--- src/rtl/uart_tx_serializer.sv ---
// UART transmit serializer: start bit, WIDTH data bits LSB-first, optional parity, one stop bit.
// Define UART_TX_PARITY_EN to insert a parity bit (par_typ: 0=even, 1=odd).
module uart_tx_serializer #(
    parameter int unsigned WIDTH        = 8,
    parameter int unsigned CLKS_PER_BIT = 16
) (
    input  logic             clk,
    input  logic             rst,
    input  logic             data_valid,
    input  logic [WIDTH-1:0] parallel_data,
    input  logic             par_typ,
    output logic             tx_out,
    output logic             busy,
    output logic             done
);

    localparam int unsigned PS_W = $clog2(CLKS_PER_BIT);
    localparam int unsigned BC_W = (WIDTH > 1) ? $clog2(WIDTH) : 1;

    typedef enum logic [2:0] {
        IDLE   = 3'd0,
        START  = 3'd1,
        DATA   = 3'd2,
        PARITY = 3'd3,
        STOP   = 3'd4
    } state_t;

    state_t           state, state_nxt;
    logic [PS_W-1:0]  prescale, prescale_nxt;
    logic [BC_W-1:0]  bit_cnt, bit_cnt_nxt;
    logic [WIDTH-1:0] shift, shift_nxt;
    logic             tx_nxt, busy_nxt, done_nxt;
    logic             bit_end;
    logic             par_bit, par_bit_nxt;

`ifndef UART_TX_PARITY_EN
    logic unused_par_typ;
    assign unused_par_typ = par_typ;
`endif

    // State and registered outputs
    always_ff @(posedge clk or posedge rst) begin
        if (rst) begin
            state    <= IDLE;
            prescale <= '0;
            bit_cnt  <= '0;
            shift    <= '0;
            par_bit  <= 1'b0;
            tx_out   <= 1'b1;
            busy     <= 1'b0;
            done     <= 1'b0;
        end else begin
            state    <= state_nxt;
            prescale <= prescale_nxt;
            bit_cnt  <= bit_cnt_nxt;
            shift    <= shift_nxt;
            par_bit  <= par_bit_nxt;
            tx_out   <= tx_nxt;
            busy     <= busy_nxt;
            done     <= done_nxt;
        end
    end

    // Next-state and next-output logic
    always_comb begin
        state_nxt    = state;
        prescale_nxt = prescale;
        bit_cnt_nxt  = bit_cnt;
        shift_nxt    = shift;
        par_bit_nxt  = par_bit;
        tx_nxt       = tx_out;
        busy_nxt     = busy;
        done_nxt     = 1'b0;
        bit_end      = (prescale == PS_W'(CLKS_PER_BIT - 1));

        // Every non-idle state times one serial bit with the prescaler
        if (state != IDLE) begin
            prescale_nxt = bit_end ? '0 : prescale + PS_W'(1);
        end

        case (state)
            IDLE: begin
                tx_nxt       = 1'b1;
                busy_nxt     = 1'b0;
                prescale_nxt = '0;
                bit_cnt_nxt  = '0;
                if (data_valid && !busy) begin
                    shift_nxt = parallel_data;
`ifdef UART_TX_PARITY_EN
                    par_bit_nxt = (^parallel_data) ^ par_typ;
`endif
                    state_nxt = START;
                    busy_nxt  = 1'b1;
                    tx_nxt    = 1'b0;
                end
            end
            START: begin
                if (bit_end) begin
                    state_nxt   = DATA;
                    bit_cnt_nxt = '0;
                    tx_nxt      = shift[0];
                    shift_nxt   = shift >> 1;
                end
            end
            DATA: begin
                if (bit_end) begin
                    if (bit_cnt == BC_W'(WIDTH - 1)) begin
`ifdef UART_TX_PARITY_EN
                        state_nxt = PARITY;
                        tx_nxt    = par_bit;
`else
                        state_nxt = STOP;
                        tx_nxt    = 1'b1;
`endif
                    end else begin
                        bit_cnt_nxt = bit_cnt + BC_W'(1);
                        tx_nxt      = shift[0];
                        shift_nxt   = shift >> 1;
                    end
                end
            end
`ifdef UART_TX_PARITY_EN
            PARITY: begin
                if (bit_end) begin
                    state_nxt = STOP;
                    tx_nxt    = 1'b1;
                end
            end
`endif
            STOP: begin
                if (bit_end) begin
                    state_nxt = IDLE;
                    busy_nxt  = 1'b0;
                    done_nxt  = 1'b1;
                    tx_nxt    = 1'b1;
                end
            end
            default: begin
                state_nxt    = IDLE;
                prescale_nxt = '0;
                bit_cnt_nxt  = '0;
                tx_nxt       = 1'b1;
                busy_nxt     = 1'b0;
            end
        endcase
    end

endmodule

--- config.mk ---
export PLATFORM = ihp-sg13g2
export DESIGN_NAME = uart_tx_serializer
export DESIGN_NICKNAME = d
export VERILOG_FILES = /design/src/rtl/uart_tx_serializer.sv
export SDC_FILE = /design/constraint.sdc
export NUM_CORES = 1
export LEC_CHECK = 0
export BUFFER_PORTS_ARGS = -buffer_cell sg13g2_buf_4
export CORE_UTILIZATION = 30
export DETAILED_ROUTE_END_ITERATION = 10
export PLACE_DENSITY_LB_ADDON = 0.1
export SLEW_MARGIN = 20
export SYNTH_ARGS = -nofsm -noshare
export SYNTH_HDL_FRONTEND = slang
export SYNTH_SLANG_ARGS = --single-unit
--- constraint.sdc ---
create_clock -name clk -period 2 [get_ports clk]
set_clock_uncertainty 0.15 [all_clocks]
set_input_delay 0.4 -clock clk [delete_from_list [all_inputs] [get_ports clk]]
set_output_delay 0.4 -clock clk [all_outputs]
set_load 0.01 [all_outputs]
--- ihp-sg13g2_excerpts/config.mk ---
# From ihp-sg13g2/config.mk (excerpt)
# A value set with ?= is a default, which the design's own settings replace.
export DONT_USE_CELLS += \
sg13g2_lgcp_1 \
sg13g2_sighold \
sg13g2_slgcp_1 \
sg13g2_dfrbp_2
export CORE_MARGIN ?= 17.5
export PLACE_DENSITY ?= 0.65
export MIN_ROUTING_LAYER    ?= Metal2
export MAX_ROUTING_LAYER    ?= Metal5
--- ihp-sg13g2_excerpts/tech.lef ---
# From ihp-sg13g2/lef/sg13g2_tech.lef (excerpt)
LAYER Metal1
  TYPE ROUTING ;
  DIRECTION HORIZONTAL ;
  PITCH 0.42 ;
  WIDTH 0.16 ;
END Metal1
LAYER Metal2
  TYPE ROUTING ;
  DIRECTION VERTICAL ;
  PITCH 0.48 ;
  WIDTH 0.20 ;
END Metal2
LAYER Metal3
  TYPE ROUTING ;
  DIRECTION HORIZONTAL ;
  PITCH 0.42 ;
  WIDTH 0.20 ;
END Metal3
LAYER Metal4
  TYPE ROUTING ;
  DIRECTION VERTICAL ;
  PITCH 0.48 ;
  WIDTH 0.20 ;
END Metal4
LAYER Metal5
  TYPE ROUTING ;
  DIRECTION HORIZONTAL ;
  PITCH 0.42 ;
  WIDTH 0.20 ;
END Metal5
# From ihp-sg13g2/lef/sg13g2_stdcell.lef (excerpt)
SITE CoreSite
  CLASS CORE ;
  SIZE 0.48 BY 3.78 ;
END CoreSite
--- ihp-sg13g2_excerpts/setRC.tcl ---
# From ihp-sg13g2/setRC.tcl (excerpt)
# Resistance in kohm and capacitance in pF, per um of wire. Final timing uses extracted values instead.
set_layer_rc -layer Metal2 -resistance 2.53519E-03 -capacitance 1.69121E-04
set_layer_rc -layer Metal3 -resistance 1.54329E-03 -capacitance 1.82832E-04
set_layer_rc -layer Metal4 -resistance 6.31424E-04 -capacitance 1.66454E-04
set_layer_rc -layer Metal5 -resistance 6.84051E-04 -capacitance 8.57431E-05
set_wire_rc -signal -resistance 2.07259E-03 -capacitance 1.73072E-04
set_wire_rc -clock -resistance 2.48603E-03 -capacitance 1.44812E-04
--- ihp-sg13g2_excerpts/cells.lib ---
/* An excerpt, not the whole library; the values are those that the flow read. Cells: for some kinds
   of gate, the type with the most instances after synthesis of run 1. Some cells of the worst setup
   path after layout of run 1 are included. Some of that path's arcs have their delay table, in
   full. Where several tables fit an arc's edges, the slowest sets its delay; tables that set no
   delay on this path are left out. The other tables are samples, cut to their first index points.
   Other cells, attributes and tables are omitted. */
/* ihp-sg13g2/lib/sg13g2_stdcell_typ_1p20V_25C.lib */
library (sg13g2_stdcell_typ_1p20V_25C) {
  delay_model : table_lookup;
  capacitive_load_unit (1,pf);
  leakage_power_unit : "1pW";
  time_unit : "1ns";
  voltage_unit : "1V";
  input_threshold_pct_fall : 50;
  input_threshold_pct_rise : 50;
  nom_temperature : 25;
  nom_voltage : 1.2;
  output_threshold_pct_fall : 50;
  output_threshold_pct_rise : 50;
  slew_lower_threshold_pct_fall : 20;
  slew_lower_threshold_pct_rise : 20;
  slew_upper_threshold_pct_fall : 80;
  slew_upper_threshold_pct_rise : 80;
  operating_conditions (sg13g2_stdcell_typ_1p20V_25C) {
    process : 1;
    temperature : 25;
    voltage : 1.2;
  }
  lu_table_template (TIMING_DELAY_7x7ds1) {
    variable_1 : input_net_transition;
    variable_2 : total_output_net_capacitance;
  }
  power_lut_template (passive_POWER_7x1ds1) {
    variable_1 : input_transition_time;
  }
  cell (sg13g2_dfrbpq_1) {
    area : 48.9888;
    cell_leakage_power : 510.516;
    pin (Q) {
      direction : "output";
      function : "IQ";
      max_capacitance : 0.3;
      timing () {
        related_pin : "CLK";
        timing_sense : non_unate;
        timing_type : rising_edge;
        cell_rise (TIMING_DELAY_7x7ds1) {
          index_1 ("0.0186, 0.0966, 0.174, 0.3294, 0.6408, 1.263, 2.5074");
          index_2 ("0.001, 0.0234, 0.039, 0.0648, 0.108, 0.18, 0.3");
          values ( \
            "0.156312, 0.221556, 0.264872, 0.336742, 0.456284, 0.655461, 0.98727", \
            "0.193883, 0.259702, 0.303134, 0.374646, 0.494267, 0.693571, 1.02603", \
            "0.219552, 0.28525, 0.328671, 0.400172, 0.519756, 0.718981, 1.05283", \
            "0.258003, 0.323679, 0.367198, 0.438686, 0.558207, 0.75734, 1.0894", \
            "0.313349, 0.378983, 0.422406, 0.494019, 0.613563, 0.812697, 1.14462", \
            "0.389671, 0.455303, 0.498808, 0.570266, 0.689911, 0.889149, 1.22102", \
            "0.492522, 0.55849, 0.601935, 0.673454, 0.793027, 0.992345, 1.32417" \
          );
        }
      }
    }
    pin (CLK) {
      direction : "input";
      capacitance : 0.00276968;
      internal_power () {
        rise_power (passive_POWER_7x1ds1) {
          index_1 ("0.0186, 0.0966, 0.174");
          values ( \
            "0.0110468, 0.0106605, 0.0106869" \
          );
        }
      }
    }
    pin (D) {
      direction : "input";
      capacitance : 0.00141962;
    }
    pin (RESET_B) {
      direction : "input";
      capacitance : 0.00508666;
    }
    ff (IQ,IQN) {
      clear : "RESET_B'";
      clocked_on : "CLK";
      next_state : "D";
    }
  }
  cell (sg13g2_inv_1) {
    area : 5.4432;
    cell_leakage_power : 63.0032;
    pin (Y) {
      direction : "output";
      function : "!(A)";
      max_capacitance : 0.3;
    }
    pin (A) {
      direction : "input";
      capacitance : 0.00286745;
    }
  }
  cell (sg13g2_nor2_1) {
    area : 7.2576;
    cell_leakage_power : 82.9235;
    pin (Y) {
      direction : "output";
      function : "!(A+B)";
      max_capacitance : 0.3;
    }
    pin (A) {
      direction : "input";
      capacitance : 0.00304068;
    }
    pin (B) {
      direction : "input";
      capacitance : 0.00291906;
    }
  }
  cell (sg13g2_nor2b_2) {
    area : 12.7008;
    pin (Y) {
      direction : "output";
      function : "!(A+!B_N)";
      max_capacitance : 0.6;
      timing () {
        related_pin : "B_N";
        timing_sense : positive_unate;
        timing_type : combinational;
        cell_rise (TIMING_DELAY_7x7ds1) {
          index_1 ("0.0186, 0.0966, 0.174, 0.3294, 0.6408, 1.263, 2.5074");
          index_2 ("0.001, 0.0468, 0.078, 0.1296, 0.216, 0.36, 0.6");
          values ( \
            "0.0785573, 0.213982, 0.30378, 0.452294, 0.700361, 1.11411, 1.80351", \
            "0.116584, 0.252127, 0.34221, 0.490906, 0.739416, 1.15316, 1.84362", \
            "0.14183, 0.278166, 0.368214, 0.51686, 0.765546, 1.17908, 1.86885", \
            "0.178896, 0.316831, 0.406917, 0.555457, 0.803968, 1.21797, 1.90772", \
            "0.230183, 0.372619, 0.462722, 0.611102, 0.859727, 1.27363, 1.96328", \
            "0.299348, 0.451771, 0.541562, 0.690273, 0.938432, 1.35275, 2.04218", \
            "0.39223, 0.563752, 0.653312, 0.801278, 1.05065, 1.46385, 2.15312" \
          );
        }
      }
    }
    pin (A) {
      direction : "input";
      capacitance : 0.00567165;
    }
    pin (B_N) {
      direction : "input";
      capacitance : 0.00268047;
    }
  }
  cell (sg13g2_o21ai_1) {
    area : 9.072;
    pin (Y) {
      direction : "output";
      function : "!((A1+A2)*B1)";
      max_capacitance : 0.3;
      timing () {
        related_pin : "B1";
        timing_sense : negative_unate;
        timing_type : combinational;
        when : "(!A1 * A2)";
        cell_rise (TIMING_DELAY_7x7ds1) {
          index_1 ("0.0186, 0.0966, 0.174, 0.3294, 0.6408, 1.263, 2.5074");
          index_2 ("0.001, 0.0234, 0.039, 0.0648, 0.108, 0.18, 0.3");
          values ( \
            "0.0262113, 0.103863, 0.156151, 0.242507, 0.386914, 0.627693, 1.0289", \
            "0.049992, 0.147256, 0.200681, 0.287231, 0.43188, 0.672791, 1.0747", \
            "0.0625123, 0.18345, 0.241251, 0.329751, 0.474512, 0.715363, 1.11694", \
            "0.0802571, 0.241576, 0.311932, 0.411152, 0.56194, 0.803997, 1.20556", \
            "0.103777, 0.328262, 0.421662, 0.547293, 0.722422, 0.979961, 1.38616", \
            "0.13537, 0.446501, 0.576663, 0.744918, 0.972709, 1.28196, 1.72688", \
            "0.176977, 0.604649, 0.788552, 1.02673, 1.33513, 1.7471, 2.29607" \
          );
        }
      }
    }
    pin (A1) {
      direction : "input";
      capacitance : 0.00337155;
    }
    pin (A2) {
      direction : "input";
      capacitance : 0.0033406;
    }
    pin (B1) {
      direction : "input";
      capacitance : 0.00320963;
    }
  }
}
---- Word-level counts from Yosys, hierarchy flattened ----
Cells that the tools add are included.
word-level totals
  logic and storage cells ................. 63
  output and inout port bits .............. 3
  flip-flop bits (word level) ............. 21
  input bits .............................. 12
operators by class
  reduce and logical (&&, ||, !) cells .... 12
  bitwise gates (word level) .............. 2
  muxes and demuxes ....................... 28
  eq/ne operators ......................... 12
  add/subtract/negate cells ............... 2
operator list
  operator               number
  $mux W8                4
  $pmux W8 S3            1
  $mux W3                7
  $mux W4                3
  $ne A2 B2 Y1 const B   6
  $pmux W3 S4            1
  $reduce_and A5 Y1      2
  $mux W1                9
  $pmux W3 S3            1
  $eq A3 B3 Y1 const B   2
  $reduce_bool A3 Y1     2
  $add A4 B1 Y4 const B  1
  $eq A4 B4 Y1 const B   1
  $pmux W1 S4            1
  $reduce_and A4 Y1      1
  $add A3 B1 Y3 const B  1
  $eq A3 B1 Y1 const B   1
  $eq A3 B2 Y1 const B   1
  $logic_not A3 Y1       1
  $pmux W1 S3            1
  $reduce_and A3 Y1      1
  $reduce_or A3 Y1       1
  $ne A2 B1 Y1 const B   1
  $not A1 Y1             2
  4 further kinds        4

---- Depth between registers and ports, before layout ----
Gate-level depths: netlist of run 1.
  word-level depth ........................ 4
  mapped depth ............................ 6
  mapped depth without buffers ............ 4

---- Worst setup path before layout of run 1 ----
OpenSTA, ideal clock, no wires.
  path type ............................... input -> register
  start ................................... input port data_valid
  end ..................................... register shift[0]
  stages on the path ...................... 5
  arrival time ............................ 0.876 ns
  setup time .............................. 0.132 ns
  buffers on the path ..................... 1
  required time ........................... 1.718 ns
  setup slack ............................. 0.842 ns
  cell sequence ........................... nand2b_1 -> or4_1 -> buf_1 -> nor2_1 -> a221oi_1
between the ends
  cells in the longest elaborated chain, start to end .. 3
ends and longest elaborated chain
  element                             line  text
  start, declared                     9     input logic data_valid,
  $logic_and A1 B1 Y1                 87    if (data_valid && !busy) begin
  $ne A2 B2 Y1 (no source line)       --
  $reduce_and A5 Y1 (no source line)  --
  end signal, assigned                56    shift <= shift_nxt;
  end, declared                       31    logic [WIDTH-1:0] shift, shift_nxt;
No other way between the ends.
A chain may end at the register's enable or synchronous reset.

---- Worst setup path after layout of run 1 ----
  start ................................... register state[1]
  end ..................................... register shift[7]
between the ends
  cells in the longest elaborated chain, start to end .. 3
  elaborated cells on any way between the ends .. 10
  classes of those cells .................. eq/ne (6); mux (1); reduce/logical (3)
ends and longest elaborated chain
  element                                                              line  text
  start, declared                                                      28    state_t state, state_nxt;
  start signal, assigned                                               53    state <= state_nxt;
  $eq A3 B2 Y1 (tied with other cells)                                 81    case (state)
  $ne A2 B2 Y1 (no source line) or $reduce_bool A3 Y1 (tied branches)  --
  $reduce_and A5 Y1 (no source line)                                   --
Parallel ways exist; a longest one is shown, timed or not.

---- The excerpt's cells in the synthesized netlist of run 1 ----
cells by type
  cell              number  total area (µm²)
  dfrbpq_1          21      1028.8
  nor2_1            15      108.9
  inv_1             13      70.8
  o21ai_1           8       72.6
  nor2b_2           1       12.7
  other types (24)  67      736.5
  all cells         125     2030.2

---- Slew, load and delay along the final worst setup path of run 1 ----
With extracted wires. A load is pins plus wire; the timer also models wire resistance, so a delay can differ from the table's value at that load.
start of the path
  path type ............................... register -> register
  clock arrival at the launching flip-flop .. 0.1944 ns
arc by arc
  cell      timing arc  edges       wire delay to the input (ns)  input transition (ns)  load (pF)  cell delay (ns)  arrival at the output (ns)
  dfrbpq_1  CLK->Q      rise->rise  0.0000                        0.0497                 0.0261     0.2442           0.4386
  buf_1     A->X        rise->rise  0.0001                        0.1117                 0.0263     0.1615           0.6002
  nor2b_2   B_N->Y      rise->rise  0.0003                        0.1137                 0.0144     0.1619           0.7623
  a21oi_2   A1->Y       rise->fall  0.0001                        0.0851                 0.0194     0.1037           0.8661
  o21ai_1   B1->Y       fall->rise  0.0003                        0.0806                 0.0358     0.1805           1.0468
  a21o_1    A2->X       rise->rise  0.0006                        0.3739                 0.0030     0.1930           1.2404
at the end point
  arrival time ............................ 1.2404 ns
  required time ........................... 1.9240 ns
  setup slack ............................. 0.6836 ns

==> results of run 1 <==
-- power breakdown --
group | internal (W) | switching [W] | total, W
clock | 0.0000967 | 0.000102 | 0.000199
sequential | 0.000743 | 0.0000528 | 0.000796
combinational | 0.000125 | 0.000128 | 0.000253
total | 0.000965 | 0.000282 | 0.00125
-- final timing paths --
check / from / endpoint / slack [ns]
worst min register to register: shift[7]$_DFFE_PP0P_ / shift[6]$_DFFE_PP0P_ / 0.15
max in group asynchronous: rst / prescale[3]$_DFF_PP0_ / 1.01
worst max register to register: state[1]$_DFFE_PP0P_ / shift[7]$_DFFE_PP0P_ / 0.68
worst min-delay path: shift[7]$_DFFE_PP0P_ / shift[6]$_DFFE_PP0P_ / 0.15
min in group asynchronous: rst / shift[0]$_DFFE_PP0P_ / 0.38
worst max-delay path: state[1]$_DFFE_PP0P_ / shift[7]$_DFFE_PP0P_ / 0.68
-- final cells by class --
class	instances	area, sq um
inverter	13	70.76
clock inverter	3	16.33
clock buffer	5	72.58
sequential	21	1029
timing repair buffer	20	239.5
multi-input combinational	83	841.9
fill	428	4208
-- routing by layer --
layer / wire length [um] / part of all wire (%) / global-route usage [%]
Metal4: 26 / 0.77 / 0
Metal5: 0 / 0 / 0
Metal2: 1844 / 54 / 9.336
Metal3: 1516 / 45 / 5.984
-- per-stage QoR --
stage	worst slack (ns)	total power, W	utilization [%]	instance area (sq um)
after floorplan	0.8422	0.0009892	-	2030
after global placement	0.5847	0.001057	33.67	2181
after detailed placement	0.5942	0.001064	33.67	2181
after CTS	0.6801	0.001264	35.04	2270
after global routing	0.5953	0.001324	35.04	2270
final	0.6836	0.001248	35.04	2270
-- sequential cells by signal, indices dropped and copies added, names as in the netlist --
signal,flops
shift,8
prescale,4
bit_cnt,3
state,3
busy,1
done,1
tx_out,1
-- worst reg2reg max path: cells and delay by family (launching register included) --
| kind | cells | stage delay (ns) |
|---|---|---|
| AO/OA/AOI/OAI | 3 | 0.47 |
| buffers and inverters | 1 | 0.16 |
| flip-flops | 1 | 0.24 |
| AND/OR/NAND/NOR | 1 | 0.16 |
-- cells in the final DEF, fill, tap and decap left out, drive strengths merged --
cell / netlist / routed
or2: 2 / 2
mux2: 1 / 1
buf: 8 / 25
o21ai: 8 / 8
nor2b: 1 / 1
nor3: 2 / 2
a21oi: 10 / 10
and3: 2 / 2
nand2b: 4 / 4
a21o: 2 / 2
nand3: 4 / 4
nor4: 1 / 1
xnor2: 2 / 2
inv: 13 / 16
a22oi: 4 / 4
or4: 2 / 2
or3: 1 / 1
dfrbpq: 21 / 21
nand4: 1 / 1
and4: 1 / 1
xor2: 2 / 2
nor2: 17 / 17
and2: 3 / 3
a221oi: 7 / 7
nand2: 6 / 6
-- kinds of logic (layout without fill, tap and decap cells) --
group | count (synthesis) | after routing | share of synthesized area, %
DFF | 21 | 21 | 50.67
and+or+nand+nor | 47 | 47 | 21.00
muxes | 1 | 1 | 0.8937
buffers and inverters | 21 | 41 | 7.865
xor gates and xnor gates | 4 | 4 | 2.860
AOI/OAI and AO/OA | 31 | 31 | 16.71
==> metrics.txt, run 1 <==
first-pass GRT wire length=5.637 mm; Tapcells=0; cells along the critical path=buf_1 > nor2b_2 > a21oi_2 > o21ai_1 > a21o_1; DR WL/cell=23.36 um; Slew Viols, Final=0; max-fanout violation count=0; row count=21; largest net degree at the start of global routing=9; Power Dens Cells=549.8 mW/mm^2; FMAX=0.7596 GHz; post-route setup TNS=0 ns; Levels on crit path=5; Tcrit/Tclk final=65.82%; Avg Synthesized Cell Area=16.24 sq um; worst hold slack=0.1519 ns; status=finished, final reports clean; GR Util All Layers=3.726%; Syn Nets=137; Initial DRC Count=27; CTS root buf=buf_4; Yosys reg bits=21; Port Buffers=13; Layout Cells excl Fill=145; Critical Path Max Stage Delay=0.24 ns; CP endpoint kind=flip-flop; Synth top cells by count=dfrbpq_1 (21), nor2_1 (15), inv_1 (13), a21oi_1 (9), o21ai_1 (8); DR vias=881; mapped cell area=0.002030 sq mm; nets=156; Post-Route WL=3.387 mm; CP bufs+invs=1; WS Path Type=reg2reg; die width=117.3 um; Worst Tran Pin Value=0.3739 ns; yosys synthesis warning count=1; slew margin rel.=85.09%; chip height=117.3 um; CTS sink count=21; I/O Pins=15; share of cells above drive strength 1=15.17%; TritonCTS clock tree=done; GP Congestion=0.4661; Hold/Removal Path Class=reg2reg; clock latency on the worst-skew pair=0.19 ns; ANT cells=0; dominant synthesized flop cell=dfrbpq_1; RSZ-0062 raised after global routing=false; Synth top area share=50.67%; initial antenna violation count=0; post-CTS sizing=0; required time of the critical path=1.92 ns; top cells by area, synth=dfrbpq_1 (51%), nor2_1 (5.4%), a221oi_1 (5.0%), a21oi_1 (4.0%), o21ai_1 (3.6%); crit path launch type=flip-flop; H-tree levels=2; Inst Count DP=137; Crit path max-delay family=compound AO/OA/AOI/OAI gates; post-layout min period=1.316 ns; post-synth top area cell=dfrbpq_1; cts hold-fix bufs=0; Core ar.=0.006477 sq mm; first-pass detailed-route iteration total=4; Worst Reg-to-Reg Cells=5; Area Overhead vs Synth=11.80%; Static Leak=270.7 nW; Seq/Total Area, Yosys=50.67%; DP HPWL=2.571 mm; top-count cell post-synth=dfrbpq_1; antenna-violating nets left=0; DIE AREA=0.01375 sq mm; CP max FO=8; count of cell types in the netlist=29; # setup viols final=0; # DRC=0; vias in the first global route=963; postcts setup bufs=0; CTS Buffer Depth=2; Final Hold Vio Count=0; Worst EP arrival=1.24 ns; Crit-path slowest cell=dfrbpq_1; Max-Cap Viols=0; Reg clk slew, reported paths=0.05 ns; starting density of the core=31.34%; GRT Residual Overflow=0; vias per cell=6.076; synthesized instance count=125; CTS Buf Count=5; worst vdd ir=3.590 mV; hold depth=2
Note: power is estimated with default switching activity, not from simulation.
==> run 2, diff against run 1 <==
clock period = 1.3 ns   (was 2 ns; I/O delays follow)
==> run 2 against run 1 <==
Routed wire length up 7.8%. First-iteration DRC count up 110%. Critical endpoint is now shift[0]$_DFFE_PP0P_. Count of clock-buffer cells in the layout unchanged. Critical path type unchanged. Die area unchanged. Design area up 3.5%. Via count up 3.1%. Largest power group unchanged. Cell count up 6.2%. Combinational power up 78%. Highest routed layer unchanged.
==> metrics.txt, run 2 (synthesis gave the netlist of run 1 again) <==
Critical Path Max Stage Delay=0.22 ns; design area=0.002350 sq mm; Core ar.=0.006477 sq mm; # setup viols final=0; FMAX=0.8438 GHz; max-fanout violation count=0; Worst Reg-to-Reg Cells=5; CTS Buf Count=5; Port Buffers=13; Initial DRC Count=57; required time of the critical path=1.19 ns; Tcrit/Tclk final=91.16%; Slew Viols, Final=0; row count=21; largest net degree at the start of global routing=9; clock latency on the worst-skew pair=0.19 ns; CTS sink count=21; GP Congestion=0.4673; GRT Residual Overflow=0; Worst Tran Pin Value=0.2010 ns; combinational share of power=23.1%; H-tree levels=2; WS Path Type=reg2reg; R2R Setup Slk=0.11 ns; worst vdd ir=2.713 mV; starting density of the core=31.34%; Fill cells=433; Reg clk slew, reported paths=0.05 ns; ANT cells=0; Layout Utilization=36.27%; DR vias=908; hold depth=3; most frequent cells in the layout=dfrbpq_1 (21), buf_4 (19), inv_1 (16); first-pass detailed-route iteration total=4; FF-to-FF Start=prescale[3]$_DFF_PP0_; register area=0.001029 sq mm; Layout Cells excl Fill=154; CP max FO=7; initial antenna violation count=0; Max-Cap Viols=0; # DRC=0; worst hold slack=0.1037 ns; most common cell after layout, fill and taps aside=dfrbpq_1; Area Overhead vs Synth=15.73%; I/O Pins=15; RSZ-0062 raised after global routing=false; Power Dens Cells=832.7 mW/mm^2; Psw=0.0004486 W; Worst EP arrival=1.07 ns; vias per cell=5.896; slew margin rel.=91.98%; DIE AREA=0.01375 sq mm; Clk pwr share=15.5%; Seq pwr share=61.4%; Static Leak=265.5 nW; Hold Crit Endpoint=shift[4]$_DFFE_PP0P_; cells along the critical path=nand4_1 > nor2_2 > o21ai_1 > buf_4 > a221oi_1; Pint=0.001508 W; area of the multi-input gates=841.9 sq um; vias in the first global route=955; die width=117.3 um; TritonCTS clock tree=done; Largest regs=shift x8, prescale x4; status=finished, final reports clean; Crit-path slowest cell=nand4_1; dpl cell area=0.002259 sq mm; post-layout min period=1.185 ns; DR WL/cell=23.71 um; post-route setup TNS=0 ns; Post-Route WL=3.652 mm; Tapcells=0; Hold/Removal Path Class=in2reg; Top reg by flops=shift; worst hold start=parallel_data[4]; crit path launch type=flip-flop; GR Util All Layers=3.919%; nets=165; max reg flops=8; Inst Count DP=146; CTS root buf=buf_4; CTS Buffer Depth=2; Final Hold Vio Count=0; share of cells above drive strength 1=17.53%; first-pass GRT wire length=5.882 mm; chip height=117.3 um; antenna-violating nets left=0; DP HPWL=2.732 mm; switching share of total power=22.93%; worst reg2reg path endpoint=shift[0]$_DFFE_PP0P_; CP endpoint kind=flip-flop
-- run 2: changes by cell type in the layout (fill, tap and decap cells not counted) --
cell,previous run,this run
buf_1,7,11
buf_2,0,4
buf_4,18,19
-- run 2: cell type report --
class	instances	share of cell area, %
inverter	13	3.012
timing repair buffer	29	13.59
clock buffer	5	3.089
sequential	21	43.78
clock inverter	3	0.6950
multi-input combinational	83	35.83
-- run 2: timing repair --
action / 4_1_cts / 5_1_grt
setup endpoints to repair: 0 / 5
setup buffers: 0 / 0
hold buffers: 0 / 0
gates resized for setup: 0 / 1
-- run 2: power by group through the flow --
stage | sequential (W) | combinational [W] | clock [W]
after detailed placement | 0.00122 | 0.000447 | 0
after global routing | 0.00122 | 0.000515 | 0.000342
after global placement | 0.00121 | 0.000443 | 0
final | 0.00120 | 0.000451 | 0.000304
after CTS | 0.00120 | 0.000455 | 0.000320
after floorplan | 0.00122 | 0.000306 | 0
-- run 2: worst max-delay path by stage --
stage / from / to / slack, ns
floorplan: prescale[0]$_DFF_PP0_ / shift[1]$_DFFE_PP0P_ / 0.25
global placement: data_valid / shift[6]$_DFFE_PP0P_ / 0.13
detailed placement: data_valid / shift[3]$_DFFE_PP0P_ / 0.08
CTS: state[0]$_DFFE_PP0P_ / shift[3]$_DFFE_PP0P_ / 0.08
global route: state[0]$_DFFE_PP0P_ / shift[0]$_DFFE_PP0P_ / 0.03
finish: prescale[3]$_DFF_PP0_ / shift[0]$_DFFE_PP0P_ / 0.11
-- run 2: worst max-delay path, delay by kind of cell, from the launching register on --
family	cells	cell delay, ns
compound gates	2	0.24
simple gates	2	0.33
flops	1	0.21
buf+inv	1	0.11
-- run 2: stage by stage --
stage	power [W]	setup WS (ns)
after global routing	0.002073	0.03239
after CTS	0.001977	0.08275
after detailed placement	0.001664	0.07811
after floorplan	0.001522	0.2546
final	0.001957	0.1149
after global placement	0.001652	0.1253
-- run 2: per-layer routing --
metal / global-route usage, % / vias to the layer above / wire [um]
Metal2: 10.13 / 396 / 2039
Metal1: - / 504 / -
Metal3: 6.062 / 8 / 1593
Metal5: 0 / - / 0
Metal4: 0 / 0 / 20
==> run 3, diff against run 2 <==
CORE_UTILIZATION = 50   (was 30)
==> run 3 against run 2 <==
Die area down 29%. Design area down 3.2%. Highest routed layer unchanged. Fmax up 3.5%. Combinational power down 8.0%. Global-route usage up 1.3 points. Count of clock-buffer cells in the layout unchanged. First-iteration DRC count up 120%. Register-to-register slack better by 0.04 ns. Sequential power about the same.
==> metrics.txt, run 3 (synthesis gave the netlist of run 1 again) <==
Largest regs=shift x8, prescale x4; Layout Utilization=59.38%; area of the multi-input gates=841.9 sq um; first-pass GRT wire length=5.436 mm; required time of the critical path=1.20 ns; RSZ-0062 raised after global routing=false; TritonCTS clock tree=done; postcts setup bufs=0; Hold Crit Endpoint=shift[2]$_DFFE_PP0P_; worst reg2reg path endpoint=shift[6]$_DFFE_PP0P_; GRT Residual Overflow=0; max-fanout violation count=0; Top reg by flops=shift; combinational share of power=22.4%; Worst Reg-to-Reg Cells=5; worst setup path startpoint=prescale[1]$_DFF_PP0_; nets=160; routed wl Metal4=111 um; clock latency on the worst-skew pair=0.19 ns; Place WS=0.09652 ns; CTS sink count=21; DIE AREA=0.009747 sq mm; Psw=0.0004258 W; DR WL/cell=21.66 um; Power Dens Cells=812.8 mW/mm^2; most common cell after layout, fill and taps aside=dfrbpq_1; Tcrit/Tclk final=88.11%; Seq pwr share=65.6%; Static Leak=107.2 nW; Reg clk slew, reported paths=0.07 ns; DP HPWL=2.457 mm; Fill cells=214; R2R Setup Slk=0.15 ns; Final Hold Vio Count=0; GR Util All Layers=5.219%; chip height=98.73 um; share of cells above drive strength 1=16.11%; switching share of total power=23.02%; I/O Pins=15; WS Path Type=reg2reg; Post-Route WL=3.228 mm; Tapcells=0; initial antenna violation count=0; Inst Count DP=141; vias in the first global route=969; largest net degree at the start of global routing=9; # DRC=0; max reg flops=8; most frequent cells in the layout=dfrbpq_1 (21), inv_1 (16), nor2_1 (15); Hold/Removal Path Class=in2reg; CTS Buf Count=5; Initial DRC Count=126; Max-Cap Viols=0; Pint=0.001424 W; CTS root buf=buf_2; cts hold-fix bufs=0; crit path launch type=flip-flop; Layout Cells excl Fill=149; final worst slack=0.1546 ns; starting density of the core=52.98%; ANT cells=0; GP Congestion=0.4548; Slew Viols, Final=0; status=finished, final reports clean; DR vias=948; design area=0.002275 sq mm; row count=16; Core ar.=0.003832 sq mm; die width=98.73 um; FMAX=0.8731 GHz; dpl cell area=0.002214 sq mm; hold depth=3; worst hold start=parallel_data[2]; H-tree levels=2; DRT Metal2 WL=1.618 mm; Clk pwr share=12.0%; CP endpoint kind=flip-flop; post-CTS sizing=0; Metal3 wire length=1.498 mm; CP max FO=5; first-pass detailed-route iteration total=4; FF-to-FF Start=prescale[1]$_DFF_PP0_; register area=0.001029 sq mm; post-route setup TNS=0 ns; Worst EP arrival=1.04 ns; Port Buffers=13; antenna-violating nets left=0; # setup viols final=0; Worst Tran Pin Value=0.2232 ns; slew margin rel.=91.10%; Area Overhead vs Synth=12.06%; post-layout min period=1.145 ns; CTS Buffer Depth=2; worst vdd ir=4.436 mV; vias per cell=6.362
run 3: cell types whose count changed in the layout (fill, tap and decap cells not counted):
cell / change
buf_1: -2
buf_2: +3
buf_4: -6
run 3: worst max path at each step:
stage	end	slack [ns]
2_1_floorplan	shift[1]$_DFFE_PP0P_	0.25
3_3_place_gp	shift[6]$_DFFE_PP0P_	0.11
3_5_place_dp	shift[6]$_DFFE_PP0P_	0.1
4_1_cts	shift[6]$_DFFE_PP0P_	0.14
5_1_grt	shift[6]$_DFFE_PP0P_	0.04
6_report	shift[6]$_DFFE_PP0P_	0.15
run 3: layout make-up:
type	instances	share of cell area [%]
clock buffers	5	1.994
multi-input cells	83	37.00
clock inverters	3	0.7177
repair buffers	24	11.96
inverters	13	3.110
flip-flops and latches	21	45.22
run 3: stage by stage:
step / hold WS (ns) / power [W]
after detailed placement: 0.1450 / 0.001643
final: 0.09616 / 0.001849
after floorplan: 0.1263 / 0.001522
after global routing: 0.06815 / 0.001959
after global placement: 0.1396 / 0.001627
after CTS: 0.08746 / 0.001863
run 3: worst max-delay path: stages (launching register included):
cell	delay (ns)
dfrbpq_1	0.25
nand4_1	0.17
nor2_2	0.10
o21ai_1	0.08
buf_1	0.12
a221oi_1	0.13
run 3: routing by layer:
layer	vias up	global-route usage (%)	part of all wire [%]
Metal1	489	-	-
Metal2	432	12.89	50
Metal3	27	8.510	46
Metal4	0	0	3.4
Metal5	-	0	0
run 3: power groups by stage:
stage               clock network [W]  registers (W)  logic [W]
CTS                          0.000231        0.00121   0.000419
global route                 0.000259        0.00123   0.000472
floorplan                           0        0.00122   0.000306
finish                       0.000222        0.00121   0.000415
detailed placement                  0        0.00123   0.000414
global placement                    0        0.00122   0.000405
